### src/rtl/nibbler_loader_pkg.sv
// Shared types and constants for the Nibbler program loader.
// Optional checksum stage: NIBBLER_LOADER_CSUM_EN.
package nibbler_loader_pkg;

  localparam int AW = 12;
  localparam int BW = 8;
  localparam logic [3:0] SYNC_DEF = 4'hA;

  typedef enum logic [2:0] {
    IDLE,
    HDR_HI,
    HDR_LO,
    DATA,
    CSUM,
    DONE,
    ERR
  } state_e;

endpackage

### src/rtl/nibbler_loader_csum.sv
// 8-bit running-sum accumulator for frame checksums.
// Used only when NIBBLER_LOADER_CSUM_EN is defined.
module nibbler_loader_csum
  import nibbler_loader_pkg::*;
(
  input  logic          clock,
  input  logic          reset,
  input  logic          clr,
  input  logic          add,
  input  logic [BW-1:0] din,
  output logic [BW-1:0] sum
);

  logic [BW-1:0] sum_q, sum_d;

  always_comb begin
    sum_d = sum_q;
    if (clr)
      sum_d = '0;
    else if (add)
      sum_d = sum_q + din;
  end

  always_ff @(posedge clock or negedge reset) begin
    if (!reset)
      sum_q <= '0;
    else
      sum_q <= sum_d;
  end

  assign sum = sum_q;

endmodule

### src/rtl/nibbler_prog_loader.sv
// Framed host-to-program-memory loader; holds the CPU until done.
// Optional checksum stage: NIBBLER_LOADER_CSUM_EN.
module nibbler_prog_loader
  import nibbler_loader_pkg::*;
#(
  parameter logic [3:0] SYNC_NIB      = SYNC_DEF,
  parameter bit         HOLD_ON_RESET = 1'b1
) (
  input  logic          clock,
  input  logic          reset,
  input  logic          start,
  input  logic          abort,
  input  logic          s_valid,
  input  logic [BW-1:0] s_data,
  output logic          s_ready,
  output logic          mem_we,
  output logic [AW-1:0] mem_addr,
  output logic [BW-1:0] mem_wdata,
  output logic          cpu_hold,
  output logic          busy,
  output logic          done,
  output logic          error
);

  state_e        state_q, state_d;
  logic [3:0]    hi_q, hi_d;
  logic [AW-1:0] rem_q, rem_d;
  logic [AW-1:0] addr_q, addr_d;
  logic          we_q, we_d;
  logic [AW-1:0] maddr_q, maddr_d;
  logic [BW-1:0] wdata_q, wdata_d;
  logic          xfer;

  assign xfer = s_valid & s_ready;

`ifdef NIBBLER_LOADER_CSUM_EN
  logic          csum_clr;
  logic          csum_add;
  logic [BW-1:0] csum_sum;
  logic [BW-1:0] csum_nx;

  assign csum_nx = csum_sum + s_data;

  nibbler_loader_csum u_csum (
    .clock (clock),
    .reset (reset),
    .clr   (csum_clr),
    .add   (csum_add),
    .din   (s_data),
    .sum   (csum_sum)
  );
`else
  // Holds off DONE one cycle so the last write never overlaps release.
  logic          fin_q, fin_d;
`endif

  always_ff @(posedge clock or negedge reset) begin
    if (!reset) begin
      state_q <= IDLE;
      hi_q    <= '0;
      rem_q   <= '0;
      addr_q  <= '0;
      we_q    <= 1'b0;
      maddr_q <= '0;
      wdata_q <= '0;
`ifndef NIBBLER_LOADER_CSUM_EN
      fin_q   <= 1'b0;
`endif
    end else begin
      state_q <= state_d;
      hi_q    <= hi_d;
      rem_q   <= rem_d;
      addr_q  <= addr_d;
      we_q    <= we_d;
      maddr_q <= maddr_d;
      wdata_q <= wdata_d;
`ifndef NIBBLER_LOADER_CSUM_EN
      fin_q   <= fin_d;
`endif
    end
  end

  always_comb begin
    state_d = state_q;
    hi_d    = hi_q;
    rem_d   = rem_q;
    addr_d  = addr_q;
    we_d    = 1'b0;
    maddr_d = maddr_q;
    wdata_d = wdata_q;
`ifdef NIBBLER_LOADER_CSUM_EN
    csum_clr = 1'b0;
    csum_add = 1'b0;
`else
    fin_d    = fin_q;
`endif
    unique case (state_q)
      IDLE, DONE, ERR: begin
        if (start) begin
          state_d = HDR_HI;
`ifdef NIBBLER_LOADER_CSUM_EN
          csum_clr = 1'b1;
`endif
        end
      end
      HDR_HI: begin
        if (xfer) begin
          hi_d    = s_data[3:0];
          state_d = (s_data[7:4] == SYNC_NIB)
                  ? HDR_LO : ERR;
`ifdef NIBBLER_LOADER_CSUM_EN
          csum_add = 1'b1;
`endif
        end
      end
      HDR_LO: begin
        if (xfer) begin
          rem_d   = {hi_q, s_data};
          addr_d  = '0;
          state_d = DATA;
`ifdef NIBBLER_LOADER_CSUM_EN
          csum_add = 1'b1;
`endif
        end
      end
      DATA: begin
`ifndef NIBBLER_LOADER_CSUM_EN
        if (fin_q) begin
          fin_d   = 1'b0;
          state_d = DONE;
        end
`endif
        if (xfer) begin
          we_d    = 1'b1;
          maddr_d = addr_q;
          wdata_d = s_data;
          addr_d  = addr_q + 1'b1;
          rem_d   = rem_q - 1'b1;
`ifdef NIBBLER_LOADER_CSUM_EN
          csum_add = 1'b1;
          if (rem_q == '0)
            state_d = CSUM;
`else
          if (rem_q == '0)
            fin_d = 1'b1;
`endif
        end
      end
      CSUM: begin
`ifdef NIBBLER_LOADER_CSUM_EN
        if (xfer)
          state_d = (csum_nx == '0) ? DONE : ERR;
`endif
      end
      default: state_d = IDLE;
    endcase
    if (busy && abort) begin
      state_d = ERR;
`ifndef NIBBLER_LOADER_CSUM_EN
      fin_d   = 1'b0;
`endif
    end
  end

  always_comb begin
    s_ready  = 1'b0;
    busy     = 1'b0;
    done     = 1'b0;
    error    = 1'b0;
    cpu_hold = 1'b1;
    unique case (state_q)
      IDLE: cpu_hold = HOLD_ON_RESET;
      HDR_HI, HDR_LO, CSUM: begin
        s_ready = 1'b1;
        busy    = 1'b1;
      end
      DATA: begin
`ifdef NIBBLER_LOADER_CSUM_EN
        s_ready = 1'b1;
`else
        s_ready = !fin_q;
`endif
        busy    = 1'b1;
      end
      DONE: begin
        done     = 1'b1;
        cpu_hold = 1'b0;
      end
      ERR: error = 1'b1;
      default: ;
    endcase
  end

  assign mem_we    = we_q;
  assign mem_addr  = maddr_q;
  assign mem_wdata = wdata_q;

endmodule

### config.mk
export PLATFORM = asap7
export DESIGN_NAME = nibbler_prog_loader
export DESIGN_NICKNAME = d
export VERILOG_FILES = /design/src/rtl/nibbler_loader_pkg.sv /design/src/rtl/nibbler_loader_csum.sv /design/src/rtl/nibbler_prog_loader.sv
export SDC_FILE = /design/constraint.sdc
export NUM_CORES = 1
export LEC_CHECK = 0
export BUFFER_PORTS_ARGS = -buffer_cell BUFx2_ASAP7_75t_R
export CORE_MARGIN = 2
export CORE_UTILIZATION = 48
export CORNER = TC
export DETAILED_ROUTE_END_ITERATION = 10
export PLACE_DENSITY = 0.75
export SLEW_MARGIN = 40
export SYNTH_ARGS = -nofsm -noshare
export SYNTH_HDL_FRONTEND = slang
export SYNTH_SLANG_ARGS = --single-unit
### constraint.sdc
# times in ps, capacitances in fF
create_clock -name clock -period 330 [get_ports clock]
set_input_delay 0 -clock clock [delete_from_list [all_inputs] [get_ports clock]]
set_output_delay 0 -clock clock [all_outputs]
set_load 1 [all_outputs]
### asap7_excerpts/config.mk
# Some lines of asap7/config.mk
# A value set with ?= is a default, which the design's own settings replace.
export DONT_USE_CELLS          = *x1p*_ASAP7* *xp*_ASAP7*
export DONT_USE_CELLS          += SDF* ICG*
export PLACE_DENSITY ?= 0.60
export MIN_ROUTING_LAYER       ?= M2
export MIN_CLK_ROUTING_LAYER   ?= M4
export MAX_ROUTING_LAYER       ?= M7
### asap7_excerpts/tech.lef
# Some lines of asap7/lef/asap7_tech_1x_201209.lef
LAYER M2
  TYPE ROUTING ;
  DIRECTION HORIZONTAL ;
  WIDTH 0.018 ;
  PITCH 0.045 0.036 ;
END M2
LAYER M3
  TYPE ROUTING ;
  DIRECTION VERTICAL ;
  PITCH 0.036 ;
  WIDTH 0.018 ;
END M3
LAYER M4
  TYPE ROUTING ;
  DIRECTION HORIZONTAL ;
  PITCH 0.048 ;
  WIDTH 0.024 ;
END M4
LAYER M5
  TYPE ROUTING ;
  DIRECTION VERTICAL ;
  PITCH 0.048 ;
  WIDTH 0.024 ;
END M5
LAYER M6
  TYPE ROUTING ;
  DIRECTION HORIZONTAL ;
  PITCH 0.064 ;
  WIDTH 0.032 ;
END M6
LAYER M7
  TYPE ROUTING ;
  DIRECTION VERTICAL ;
  PITCH 0.064 ;
  WIDTH 0.032 ;
  TYPE ROUTING ;
  DIRECTION VERTICAL ;
END M7
# Some lines of asap7/lef/asap7sc7p5t_28_R_1x_220121a.lef
SITE asap7sc7p5t
  CLASS CORE ;
  SIZE 0.054 BY 0.270 ;
END asap7sc7p5t
### asap7_excerpts/setRC.tcl
# Some lines of asap7/setRC.tcl
# Resistance in kohm and capacitance in fF, per um of wire. Final timing uses extracted values instead.
set_layer_rc -layer M2 -resistance 4.62311E-02 -capacitance 1.84542E-01
set_layer_rc -layer M3 -resistance 3.63251E-02 -capacitance 1.53955E-01
set_layer_rc -layer M4 -resistance 2.03083E-02 -capacitance 1.89434E-01
set_layer_rc -layer M5 -resistance 1.93005E-02 -capacitance 1.71593E-01
set_layer_rc -layer M6 -resistance 1.18619E-02 -capacitance 1.76146E-01
set_layer_rc -layer M7 -resistance 1.25311E-02 -capacitance 1.47030E-01
set_wire_rc -signal -resistance 3.23151E-02 -capacitance 1.73323E-01
set_wire_rc -clock -resistance 5.13971E-02 -capacitance 1.44549E-01
### asap7_excerpts/cells.lib
/* An excerpt, not the whole library; the values are those that the flow read. It holds, for a
   selection of cell families, the type with the most total area after synthesis (run 1). Some cells
   of the worst setup path after layout (run 1) are included. Some of that path's arcs have their
   delay table, with only the index points near the path's slews and loads. Where several tables fit
   an arc's edges, the slowest sets its delay; tables that set no delay on this path are left out.
   Units and nominal conditions, the same in each file, are given once. Other cells, attributes and
   tables are omitted. */
/* asap7/lib/NLDM/asap7sc7p5t_AO_RVT_TT_nldm_211120.lib.gz */
library (asap7sc7p5t_AO_RVT_TT_nldm_211120) {
  delay_model : table_lookup;
  capacitive_load_unit (1,ff);
  leakage_power_unit : "1pW";
  time_unit : "1ps";
  voltage_unit : "1V";
  nom_temperature : 25;
  nom_voltage : 0.7;
  operating_conditions (PVT_0P7V_25C) {
    process : 1;
    temperature : 25;
    voltage : 0.7;
  }
  cell (AO21x1_ASAP7_75t_R) {
    area : 0.08748;
    leakage_power () {
      value : 121.333;
    }
    pin (Y) {
      direction : output;
      function : "(A1 * A2) + (B)";
      max_capacitance : 46.08;
    }
    pin (A1) {
      direction : input;
      capacitance : 0.556025;
    }
    pin (A2) {
      direction : input;
      capacitance : 0.57002;
    }
    pin (B) {
      direction : input;
      capacitance : 0.570737;
    }
  }
}
/* asap7/lib/NLDM/asap7sc7p5t_OA_RVT_TT_nldm_211120.lib.gz */
library (asap7sc7p5t_OA_RVT_TT_nldm_211120) {
  cell (OA21x2_ASAP7_75t_R) {
    area : 0.10206;
    leakage_power () {
      value : 177.822;
    }
    pin (Y) {
      direction : output;
      function : "(A1 * B) + (A2 * B)";
      max_capacitance : 92.16;
    }
    pin (A1) {
      direction : input;
      capacitance : 0.554684;
    }
    pin (A2) {
      direction : input;
      capacitance : 0.584891;
    }
    pin (B) {
      direction : input;
      capacitance : 0.572654;
    }
  }
}
/* asap7/lib/NLDM/asap7sc7p5t_SEQ_RVT_TT_nldm_220123.lib */
library (asap7sc7p5t_SEQ_RVT_TT_nldm_220123) {
  lu_table_template (delay_template_7x7) {
    variable_1 : input_net_transition;
    variable_2 : total_output_net_capacitance;
  }
  cell (DFFASRHQNx1_ASAP7_75t_R) {
    area : 0.37908;
    leakage_power () {
      value : 288.555;
    }
    pin (QN) {
      direction : output;
      function : "IQN";
      max_capacitance : 46.08;
      timing () {
        related_pin : "CLK";
        timing_sense : non_unate;
        timing_type : rising_edge;
        cell_fall (delay_template_7x7) {
          index_1 ("40, 80, 160");
          index_2 ("1.44, 2.88, 5.76");
          values ( \
            "68.8819, 77.9739, 91.4094", \
            "77.1001, 86.1947, 99.6339", \
            "88.3227, 97.4044, 110.844" \
          );
        }
      }
    }
    pin (CLK) {
      direction : input;
      capacitance : 0.462899;
    }
    pin (D) {
      direction : input;
      capacitance : 0.561679;
    }
    pin (RESETN) {
      direction : input;
      capacitance : 0.73979;
    }
    pin (SETN) {
      direction : input;
      capacitance : 1.07945;
    }
    ff (IQN,IQNN) {
      clear : "!SETN";
      clocked_on : "CLK";
      next_state : "!D";
      preset : "!RESETN";
    }
  }
}
/* asap7/lib/NLDM/asap7sc7p5t_SIMPLE_RVT_TT_nldm_211120.lib.gz */
library (asap7sc7p5t_SIMPLE_RVT_TT_nldm_211120) {
  lu_table_template (delay_template_7x7_x1) {
    variable_1 : input_net_transition;
    variable_2 : total_output_net_capacitance;
  }
  cell (AND2x4_ASAP7_75t_R) {
    area : 0.1458;
    pin (Y) {
      direction : output;
      function : "(A * B)";
      max_capacitance : 184.32;
      timing () {
        related_pin : "B";
        timing_sense : positive_unate;
        timing_type : combinational;
        cell_rise (delay_template_7x7_x1) {
          index_1 ("10, 20, 40");
          index_2 ("2.88, 5.76, 11.52");
          values ( \
            "20.1789, 23.7591, 30.0405", \
            "23.3771, 26.9482, 33.2286", \
            "28.2726, 31.9331, 38.3142" \
          );
        }
      }
    }
    pin (A) {
      direction : input;
      capacitance : 1.02282;
    }
    pin (B) {
      direction : input;
      capacitance : 0.986417;
    }
  }
  cell (AND3x1_ASAP7_75t_R) {
    area : 0.08748;
    leakage_power () {
      value : 100.76;
    }
    pin (Y) {
      direction : output;
      function : "(A * B * C)";
      max_capacitance : 46.08;
    }
    pin (A) {
      direction : input;
      capacitance : 0.589755;
    }
    pin (B) {
      direction : input;
      capacitance : 0.553015;
    }
    pin (C) {
      direction : input;
      capacitance : 0.55229;
    }
  }
  cell (OR4x1_ASAP7_75t_R) {
    area : 0.10206;
    pin (Y) {
      direction : output;
      function : "(A) + (B) + (C) + (D)";
      max_capacitance : 46.08;
      timing () {
        related_pin : "D";
        timing_sense : positive_unate;
        timing_type : combinational;
        cell_fall (delay_template_7x7_x1) {
          index_1 ("10, 20, 40, 80, 160");
          index_2 ("0.72, 1.44, 2.88, 5.76");
          values ( \
            "37.6846, 41.7428, 48.3407, 59.393", \
            "39.549, 43.6281, 50.2253, 61.2706", \
            "42.9612, 47.0284, 53.5922, 64.6341", \
            "47.8582, 52.0525, 58.8766, 70.0989", \
            "54.7942, 59.236, 66.3184, 77.8726" \
          );
        }
      }
    }
    pin (A) {
      direction : input;
      capacitance : 0.596175;
    }
    pin (B) {
      direction : input;
      capacitance : 0.551855;
    }
    pin (C) {
      direction : input;
      capacitance : 0.547777;
    }
    pin (D) {
      direction : input;
      capacitance : 0.567232;
    }
  }
  cell (XOR2x2_ASAP7_75t_R) {
    area : 0.16038;
    pin (Y) {
      direction : output;
      function : "(A * !B) + (!A * B)";
      max_capacitance : 92.16;
      timing () {
        related_pin : "B";
        timing_sense : negative_unate;
        timing_type : combinational;
        when : "A";
        cell_rise (delay_template_7x7_x1) {
          index_1 ("10, 20");
          index_2 ("1.44, 2.88");
          values ( \
            "34.2749, 38.0655", \
            "37.7394, 41.5295" \
          );
        }
      }
    }
    pin (A) {
      direction : input;
      capacitance : 0.920837;
    }
    pin (B) {
      direction : input;
      capacitance : 0.972031;
    }
  }
}
==> Cells and area after synthesis (run 1), for the excerpt's cell types <==
{ "synth_cell_usage": {"columns": ["cell", "n", "total_area_um2"], "rows": [
  ["DFFASRHQNx1", 53, 20.091],
  ["AO21x1", 36, 3.149],
  ["OA21x2", 24, 2.449],
  ["AND3x1", 23, 2.012],
  ["XOR2x2", 5, 0.802],
  ["OR4x1", 7, 0.714],
  ["AND2x4", 1, 0.146],
  ["types not in the excerpt (25)", 155, 13.137],
  ["total", 304, 42.501]
]} }

==> Worst setup path after layout (run 1), arc by arc <==
With extracted wires. A load is pins plus wire; the timer also models wire resistance, so a delay can differ from the table's value at that load.
{ "layout_launch": {"path_kind": "flip-flop to flip-flop", "launch_clk_at_ps": 57.7} }
{ "layout_arcs": {"columns": ["cell", "pins", "edges", "input_wire_delay_ps", "input_slew_ps", "load_fF", "cell_delay_ps"], "rows": [
  ["DFFASRHQNx1", "CLK->QN", "rise->fall", 0.0, 48.3, 2.97, 80.1],
  ["OR4x1", "D->Y", "fall->fall", 0.1, 39.0, 1.87, 48.7],
  ["OR4x1", "D->Y", "fall->fall", 0.4, 22.8, 5.43, 60.2],
  ["OR4x1", "D->Y", "fall->fall", 0.5, 47.4, 1.02, 45.5],
  ["XOR2x2", "B->Y", "fall->rise", 0.1, 16.3, 1.03, 35.3],
  ["AND2x4", "B->Y", "rise->rise", 0.1, 11.1, 0.72, 17.8]
]} }
{ "layout_capture": {"arrival_time_ps": 346.5, "t_required_ps": 373.0, "path_slack_ps": 26.5} }

==> results_dict.tcl, run 1 <==
set metrics [dict create \
    status "finished clean" \
    synthFlopType "DFFASRHQNx1" \
    hold_path_class "primary input to flip-flop" \
    reg2reg_slack_ps 26 \
    p_int_uw 567 \
    ant_nets 0 \
    core_area_um2 85.8 \
    clkTransAtPathRegs_ps 50 \
    crit_path_max_incr_delay_ps 80 \
    ctsHtreeMaxLevel 2 \
    startpoint_type "flip-flop" \
    fin_skew_ps 7.59 \
    finalSetupTns_ps 0 \
    ys_warn_count 1 \
    relSlewSlack 0.419 \
    power_density_nw_per_um2 17500 \
    grtUsageTotal 0.0558 \
    grt_max_degree 54 \
    place.gp.congestion 0.536 \
    fin_crit_ps 304 \
    slowest_stage "DFFASRHQNx1" \
    area_growth_pct 23.5 \
    max_freq_ghz 3.29 \
    drc 0 \
    r2r_end "addr_q[7]" \
    synth_cells 304 \
    power_frac_comb 0.529 \
    wl_per_cell_um 1.66 \
    yosys.cell_types.count 32 \
    clkPwrFrac 0.100 \
    setup_viol 0 \
    drive_above_1_share 0.333 \
    multiInputGateArea_um2 19.2 \
    ys_ff_latch 53 \
    cp_common_cell "OR4x1" \
    seq_area_frac_synth 0.473 \
    cts_sinks 53 \
    hpwlAfterDp_um 579 \
    required_ps 373 \
    fillers 484 \
    p_seq_frac 0.372 \
    path_cells "OR4x1 -> OR4x1 -> OR4x1 -> XOR2x2 -> AND2x4" \
    preCtsSetupSlack_ps 35.2 \
    drt_wl_total_um 829 \
    switchingPower_uw 349 \
    r2r-start "addr_q[3]" \
    start_util 0.496 \
    clock_latency_ps 60 \
    final.period_utilization 0.920 \
    grt_pass1_vias 2902 \
    die-area_um2 180 \
    fin_nets 442 \
    power.leakage_uw 0.0354 \
    final_common_cell "BUFx2" \
    std_cell_rows 34 \
    seqCellArea_um2 20.1 \
    grt_pass1_wl_um 1370 \
    cts_tree "built" \
    num_antenna_cells 0 \
    critPathCaptureType "flip-flop" \
    drt-vias-per-instance 6.35 \
    cp.arrival_ps 346 \
    crit_path_max_fanout 7 \
    die_h_um 13.4 \
    worst_pin_slew_ps 186 \
    crit_end "addr_q[7]" \
    syn_avg_cell_area_um2 0.140 \
    async_flop_share 1.00 \
    slew_violations 0 \
    dieWidth_um 13.4 \
    fin_ws_ps 26.5 \
    layout_common_cells "BUFx2, DFFASRHQNx1, TIEHIx1" \
    max_cap_violations 0 \
    io_pins 39 \
    root_buffer "BUFx2" \
    clockBufferDepth 2 \
    overflow 0 \
    first_iter_violations 86 \
    cts_buffers 5 \
    route.vias.total 3160 \
    crit_type "flip-flop to flip-flop" \
    critPathLaunch "addr_q[3]" \
    rr_worst_depth 5 \
    switching_share 0.381 \
    ir_drop_mv 4.75 \
    port_buffers 38 \
    postLayoutCoreUtil 0.612 \
    first_pass_iters 3 \
    hold_viol 0 \
    rsz0062_at_grt "false" \
    synth_area_um2 42.5 \
]
## cell families (layout without fill, tap and decap cells)
group / count (synthesis) / in the layout / synth area share
buffers and inverters: 57 / 131 / 0.0751
adders and majority gates: 1 / 1 / 0.00309
xor gates and xnor gates: 6 / 6 / 0.0226
AOI/OAI and AO/OA: 93 / 93 / 0.228
and+or+nand+nor: 93 / 93 / 0.197
DFF: 53 / 53 / 0.473
other: 1 / 53 / 0.00103
## metrics by stage
stage / instances / total power [uW] / area, um2 / hold slack, ps
global route: 498 / 956 / 52.5 / 1.70
floorplan: 356 / 712 / 44.8 / -21.2
global placement: 457 / 810 / 49.4 / 27.9
detailed placement: 457 / 816 / 49.4 / 28.2
CTS: 495 / 920 / 52.3 / 0.267
finish: 498 / 917 / 52.5 / 0.673
## final cells by class
cell class / instances / area share
multi-input combinational: 193 / 0.365
clock buffer: 6 / 0.0108
tie: 53 / 0.0442
clock inverter: 2 / 0.00278
tap: 68 / 0.0378
sequential: 53 / 0.383
timing repair buffer: 85 / 0.125
inverter: 38 / 0.0319
## power groups by stage
stage	Sequential, uW	Clock (uW)	Combinational, uW
after floorplan	343	0	369
after global placement	346	0	464
after detailed placement	348	0	468
after CTS	341	92.1	486
after global routing	346	97.2	512
final	341	91.5	485
## critical path: cells and delay by family, from the launching register on
family	cells	cell delay, ps
AND/OR/NAND/NOR	4	172
XOR/XNOR	1	35
flip-flops	1	80
## how the worst min path moves through the flow
stage              start           end  slack (ps)  cells after the start
3_5_place_dp   s_data[0]       hi_q[0]          28                      2
4_1_cts        s_data[0]  mem_wdata[0]         0.3                      5
3_3_place_gp   s_data[0]       hi_q[0]          28                      2
2_1_floorplan      reset     addr_q[0]         -21                      0
6_report       s_data[6]  mem_wdata[6]         0.7                      5
5_1_grt        s_data[6]  mem_wdata[6]           2                      5
## registers in the layout, summed over array words and instances, names as in the netlist
signal and cells:
mem_wdata 8, hi_q 4, state_q 3, mem_addr 12
mem_we 1, fin_q 1, rem_q 12, addr_q 12
## routing by layer
metal  vias up  GRT usage  wire length, um
M1        1216          -                -
M2        1733      0.128              316
M3         184      0.113              412
M4          27     0.0135               72
M5           0     0.0167               28
M6           0          0                0
M7           -          0                0
## cells in the mapped netlist, types with 2 or more instances
| cell | instances | area share |
|---|---|---|
| INVx1 | 37 | 0.038 |
| OR3x1 | 8 | 0.016 |
| AND2x2 | 11 | 0.023 |
| BUFx2 | 16 | 0.027 |
| OAI22x1 | 4 | 0.014 |
| AO32x1 | 2 | 0.0055 |
| XOR2x2 | 5 | 0.019 |
| NOR2x1 | 13 | 0.027 |
| AO21x1 | 36 | 0.074 |
| OA211x2 | 2 | 0.0055 |
| NAND2x1 | 22 | 0.045 |
| OA21x2 | 24 | 0.058 |
| AOI21x1 | 9 | 0.025 |
| OAI21x1 | 10 | 0.027 |
| OR4x1 | 7 | 0.017 |
| AO22x1 | 3 | 0.0093 |
| AND4x1 | 3 | 0.0072 |
| OR2x2 | 3 | 0.0062 |
| AND3x1 | 23 | 0.047 |
| DFFASRHQNx1 | 53 | 0.47 |
| AOI22x1 | 2 | 0.0069 |
## timing repair
item / 4_1_cts / 5_1_grt
hold buffers: 30 / 3
hold endpoints to repair: 75 / 26
resized for setup: 0 / 0
setup buffers: 0 / 0
No activity file was read; power rests on OpenSTA's default activity.
==> run 2, diff against run 1 <==
--- a/config.mk
+++ b/config.mk
@@ -14,4 +14,6 @@
 export SLEW_MARGIN = 40
 export SYNTH_ARGS = -nofsm -noshare
 export SYNTH_HDL_FRONTEND = slang
+export SYNTH_HIERARCHICAL = 1
+export SYNTH_MINIMUM_KEEP_SIZE = 0
 export SYNTH_SLANG_ARGS = --single-unit
==> constraint.sdc (replaced) <==
# times in ps, capacitances in fF
create_clock -name clock -period 360 [get_ports clock]
set_input_delay 0 -clock clock [delete_from_list [all_inputs] [get_ports clock]]
set_output_delay 0 -clock clock [all_outputs]
set_load 1 [all_outputs]
==> run 2 against run 1 <==
  * Combinational power shrank 11%
  * Hold slack gained 2.4 ps
  * Synthesized area is the same
  * Die area is the same
  * Non-clock buffer count shrank 6
  * Clock power shrank 19%
  * Global-route usage shrank 0.083 points
  * Largest cell class unchanged
==> results_dict.tcl, run 2 <==
set metrics [dict create \
    status "finished clean" \
    cp_top_family "buffers and inverters" \
    path_cells "BUFx6f -> INVx1 -> BUFx3 -> AND3x1 -> AOI21x1 -> BUFx2 -> OAI22x1" \
    power_density_nw_per_um2 15900 \
    wl_per_cell_um 1.65 \
    drive_above_1_share 0.323 \
    synthFlopType "DFFASRHQNx1" \
    power_uw 821 \
    die_h_um 13.4 \
    dieWidth_um 13.4 \
    postLayoutCoreUtil 0.604 \
    drt_wl_total_um 811 \
    startpoint_type "flip-flop" \
    ir_drop_mv 4.67 \
    first_pass_iters 3 \
    crit_path_max_incr_delay_ps 73 \
    post-cts-setup-buffers 0 \
    yosysTopAreaCell "DFFASRHQNx1" \
    clock_latency_ps 58 \
    required_ps 399 \
    path_buf_inv 4 \
    async_flop_share 1.00 \
    ant_nets 0 \
    cts_resized 0 \
    cts_sinks 53 \
    max_cap_violations 0 \
    clockBufferDepth 2 \
    rsz0062_at_grt "false" \
    overflow 0 \
    clkTransAtPathRegs_ps 46 \
    layout_common_cells "BUFx2, DFFASRHQNx1, TIEHIx1" \
    ctsHtreeMaxLevel 2 \
    synth_top_area_frac 0.473 \
    hold_viol 0 \
    fin_crit_ps 314 \
    r2r-start "state_q[0]" \
    ys_warn_count 32 \
    relSlewSlack 0.495 \
    yosys.cell_types.count 32 \
    max_freq_ghz 3.19 \
    crit_type "flip-flop to flip-flop" \
    rr_worst_depth 7 \
    synth.top_cells.by_count "DFFASRHQNx1, INVx1, AO21x1, OA21x2, AND3x1" \
    power.leakage_uw 0.0341 \
    hp-start "s_data[6]" \
    synth_area_um2 42.5 \
    yosys-top-cells-area "DFFASRHQNx1, AO21x1, OA21x2" \
    die-area_um2 180 \
    r2r_end "rem_q[7]" \
    hold_depth 5 \
    grtUsageTotal 0.0550 \
    yosysMostFrequentCell "DFFASRHQNx1" \
    crit_path_max_fanout 28 \
    core_area_um2 85.8 \
    place.gp.congestion 0.546 \
    seq_area_frac_synth 0.473 \
    root_buffer "BUFx2" \
    reg2reg_slack_ps 46 \
    std_cell_rows 34 \
    hold_path_class "primary input to flip-flop" \
    finalSetupTns_ps 0 \
    num_antenna_cells 0 \
    final.period_utilization 0.872 \
    fillers 486 \
    synth_cells 304 \
    dpl_cell_area_um2 48.9 \
    area_growth_pct 21.9 \
    first_iter_violations 88 \
    grt_pass1_vias 2802 \
    start_util 0.496 \
    holdPathEnd "mem_wdata[6]" \
    worst_pin_slew_ps 162 \
    slew_violations 0 \
    cts_buffers 5 \
    final_cell_area_um2 51.8 \
    slowest_stage "DFFASRHQNx1" \
    cts_tree "built" \
    fin_skew_ps 6.14 \
    critPathCaptureType "flip-flop" \
    hpwlAfterDp_um 558 \
    fin_nets 436 \
    ys_ff_latch 53 \
    io_pins 39 \
    drc 0 \
    syn_avg_cell_area_um2 0.140 \
    setup_viol 0 \
    final_common_cell "BUFx2" \
    cp.arrival_ps 353 \
    route.vias.total 3156 \
    postCtsHoldBufs 31 \
    grt_max_degree 54 \
    port_buffers 38 \
    drt-vias-per-instance 6.41 \
    grt_pass1_wl_um 1340 \
]
==> run 2: cell type report <==
class / instances / area [um2] / share of cell area
tie: 53 / 2.32 / 0.0447
clock inverter: 1 / 0.0875 / 0.00169
sequential: 53 / 20.1 / 0.388
timing repair buffer: 79 / 5.98 / 0.115
clock buffer: 7 / 0.510 / 0.00985
inverter: 38 / 1.68 / 0.0324
multi-input combinational: 193 / 19.2 / 0.370
tap: 68 / 1.98 / 0.0383
==> run 2: layer usage <==
metal / wire length (um) / global-route usage
M3: 397 / 0.108
M4: 67 / 0.0137
M5: 27 / 0.0172
M7: 0 / 0
M6: 0 / 0
M2: 319 / 0.129
==> run 2: stage by stage <==
| stage | cells | hold WS (ps) | setup WS, ps |
|---|---|---|---|
| floorplan | 356 | -21.2 | 70.4 |
| global placement | 452 | 27.8 | 64.8 |
| finish | 492 | 3.05 | 46.1 |
| global route | 492 | 0.114 | 36.8 |
| detailed placement | 452 | 28.2 | 59.7 |
| CTS | 491 | 0.569 | 51.0 |
==> run 2: cell families (layout without fill, tap and decap cells) <==
| group | count (synthesis) | count (layout) | synth area share |
|---|---|---|---|
| buffers and inverters | 57 | 125 | 0.0751 |
| AND/OR/NAND/NOR | 93 | 93 | 0.197 |
| XOR/XNOR | 6 | 6 | 0.0226 |
| AO/OA/AOI/OAI | 93 | 93 | 0.228 |
| other | 1 | 53 | 0.00103 |
| adder cells (fa/ha/maj) | 1 | 1 | 0.00309 |
| flip-flops | 53 | 53 | 0.473 |
==> run 2: tightest hold or removal path, cell delays in order <==
cell	delay [ps]
BUFx2	15
BUFx2	19
BUFx2	18
AND3x1	15
AO21x1	17
==> run 2: how the worst max path moves through the flow <==
stage | endpoint | from | slack [ps] | depth (start not counted)
after floorplan | addr_q[7] | addr_q[2] | 70 | 5
after global placement | addr_q[7] | addr_q[2] | 65 | 5
after detailed placement | addr_q[7] | addr_q[2] | 60 | 5
after CTS | addr_q[7] | addr_q[2] | 51 | 5
after global routing | rem_q[7] | state_q[0] | 37 | 7
final | rem_q[7] | state_q[0] | 46 | 7
==> run 2: where the power goes <==
part | internal, uW | switching (uW) | total [uW]
Combinational | 220 | 210 | 430
Clock | 21.1 | 52.8 | 73.9
Sequential | 265 | 52.9 | 318
Total | 506 | 316 | 821
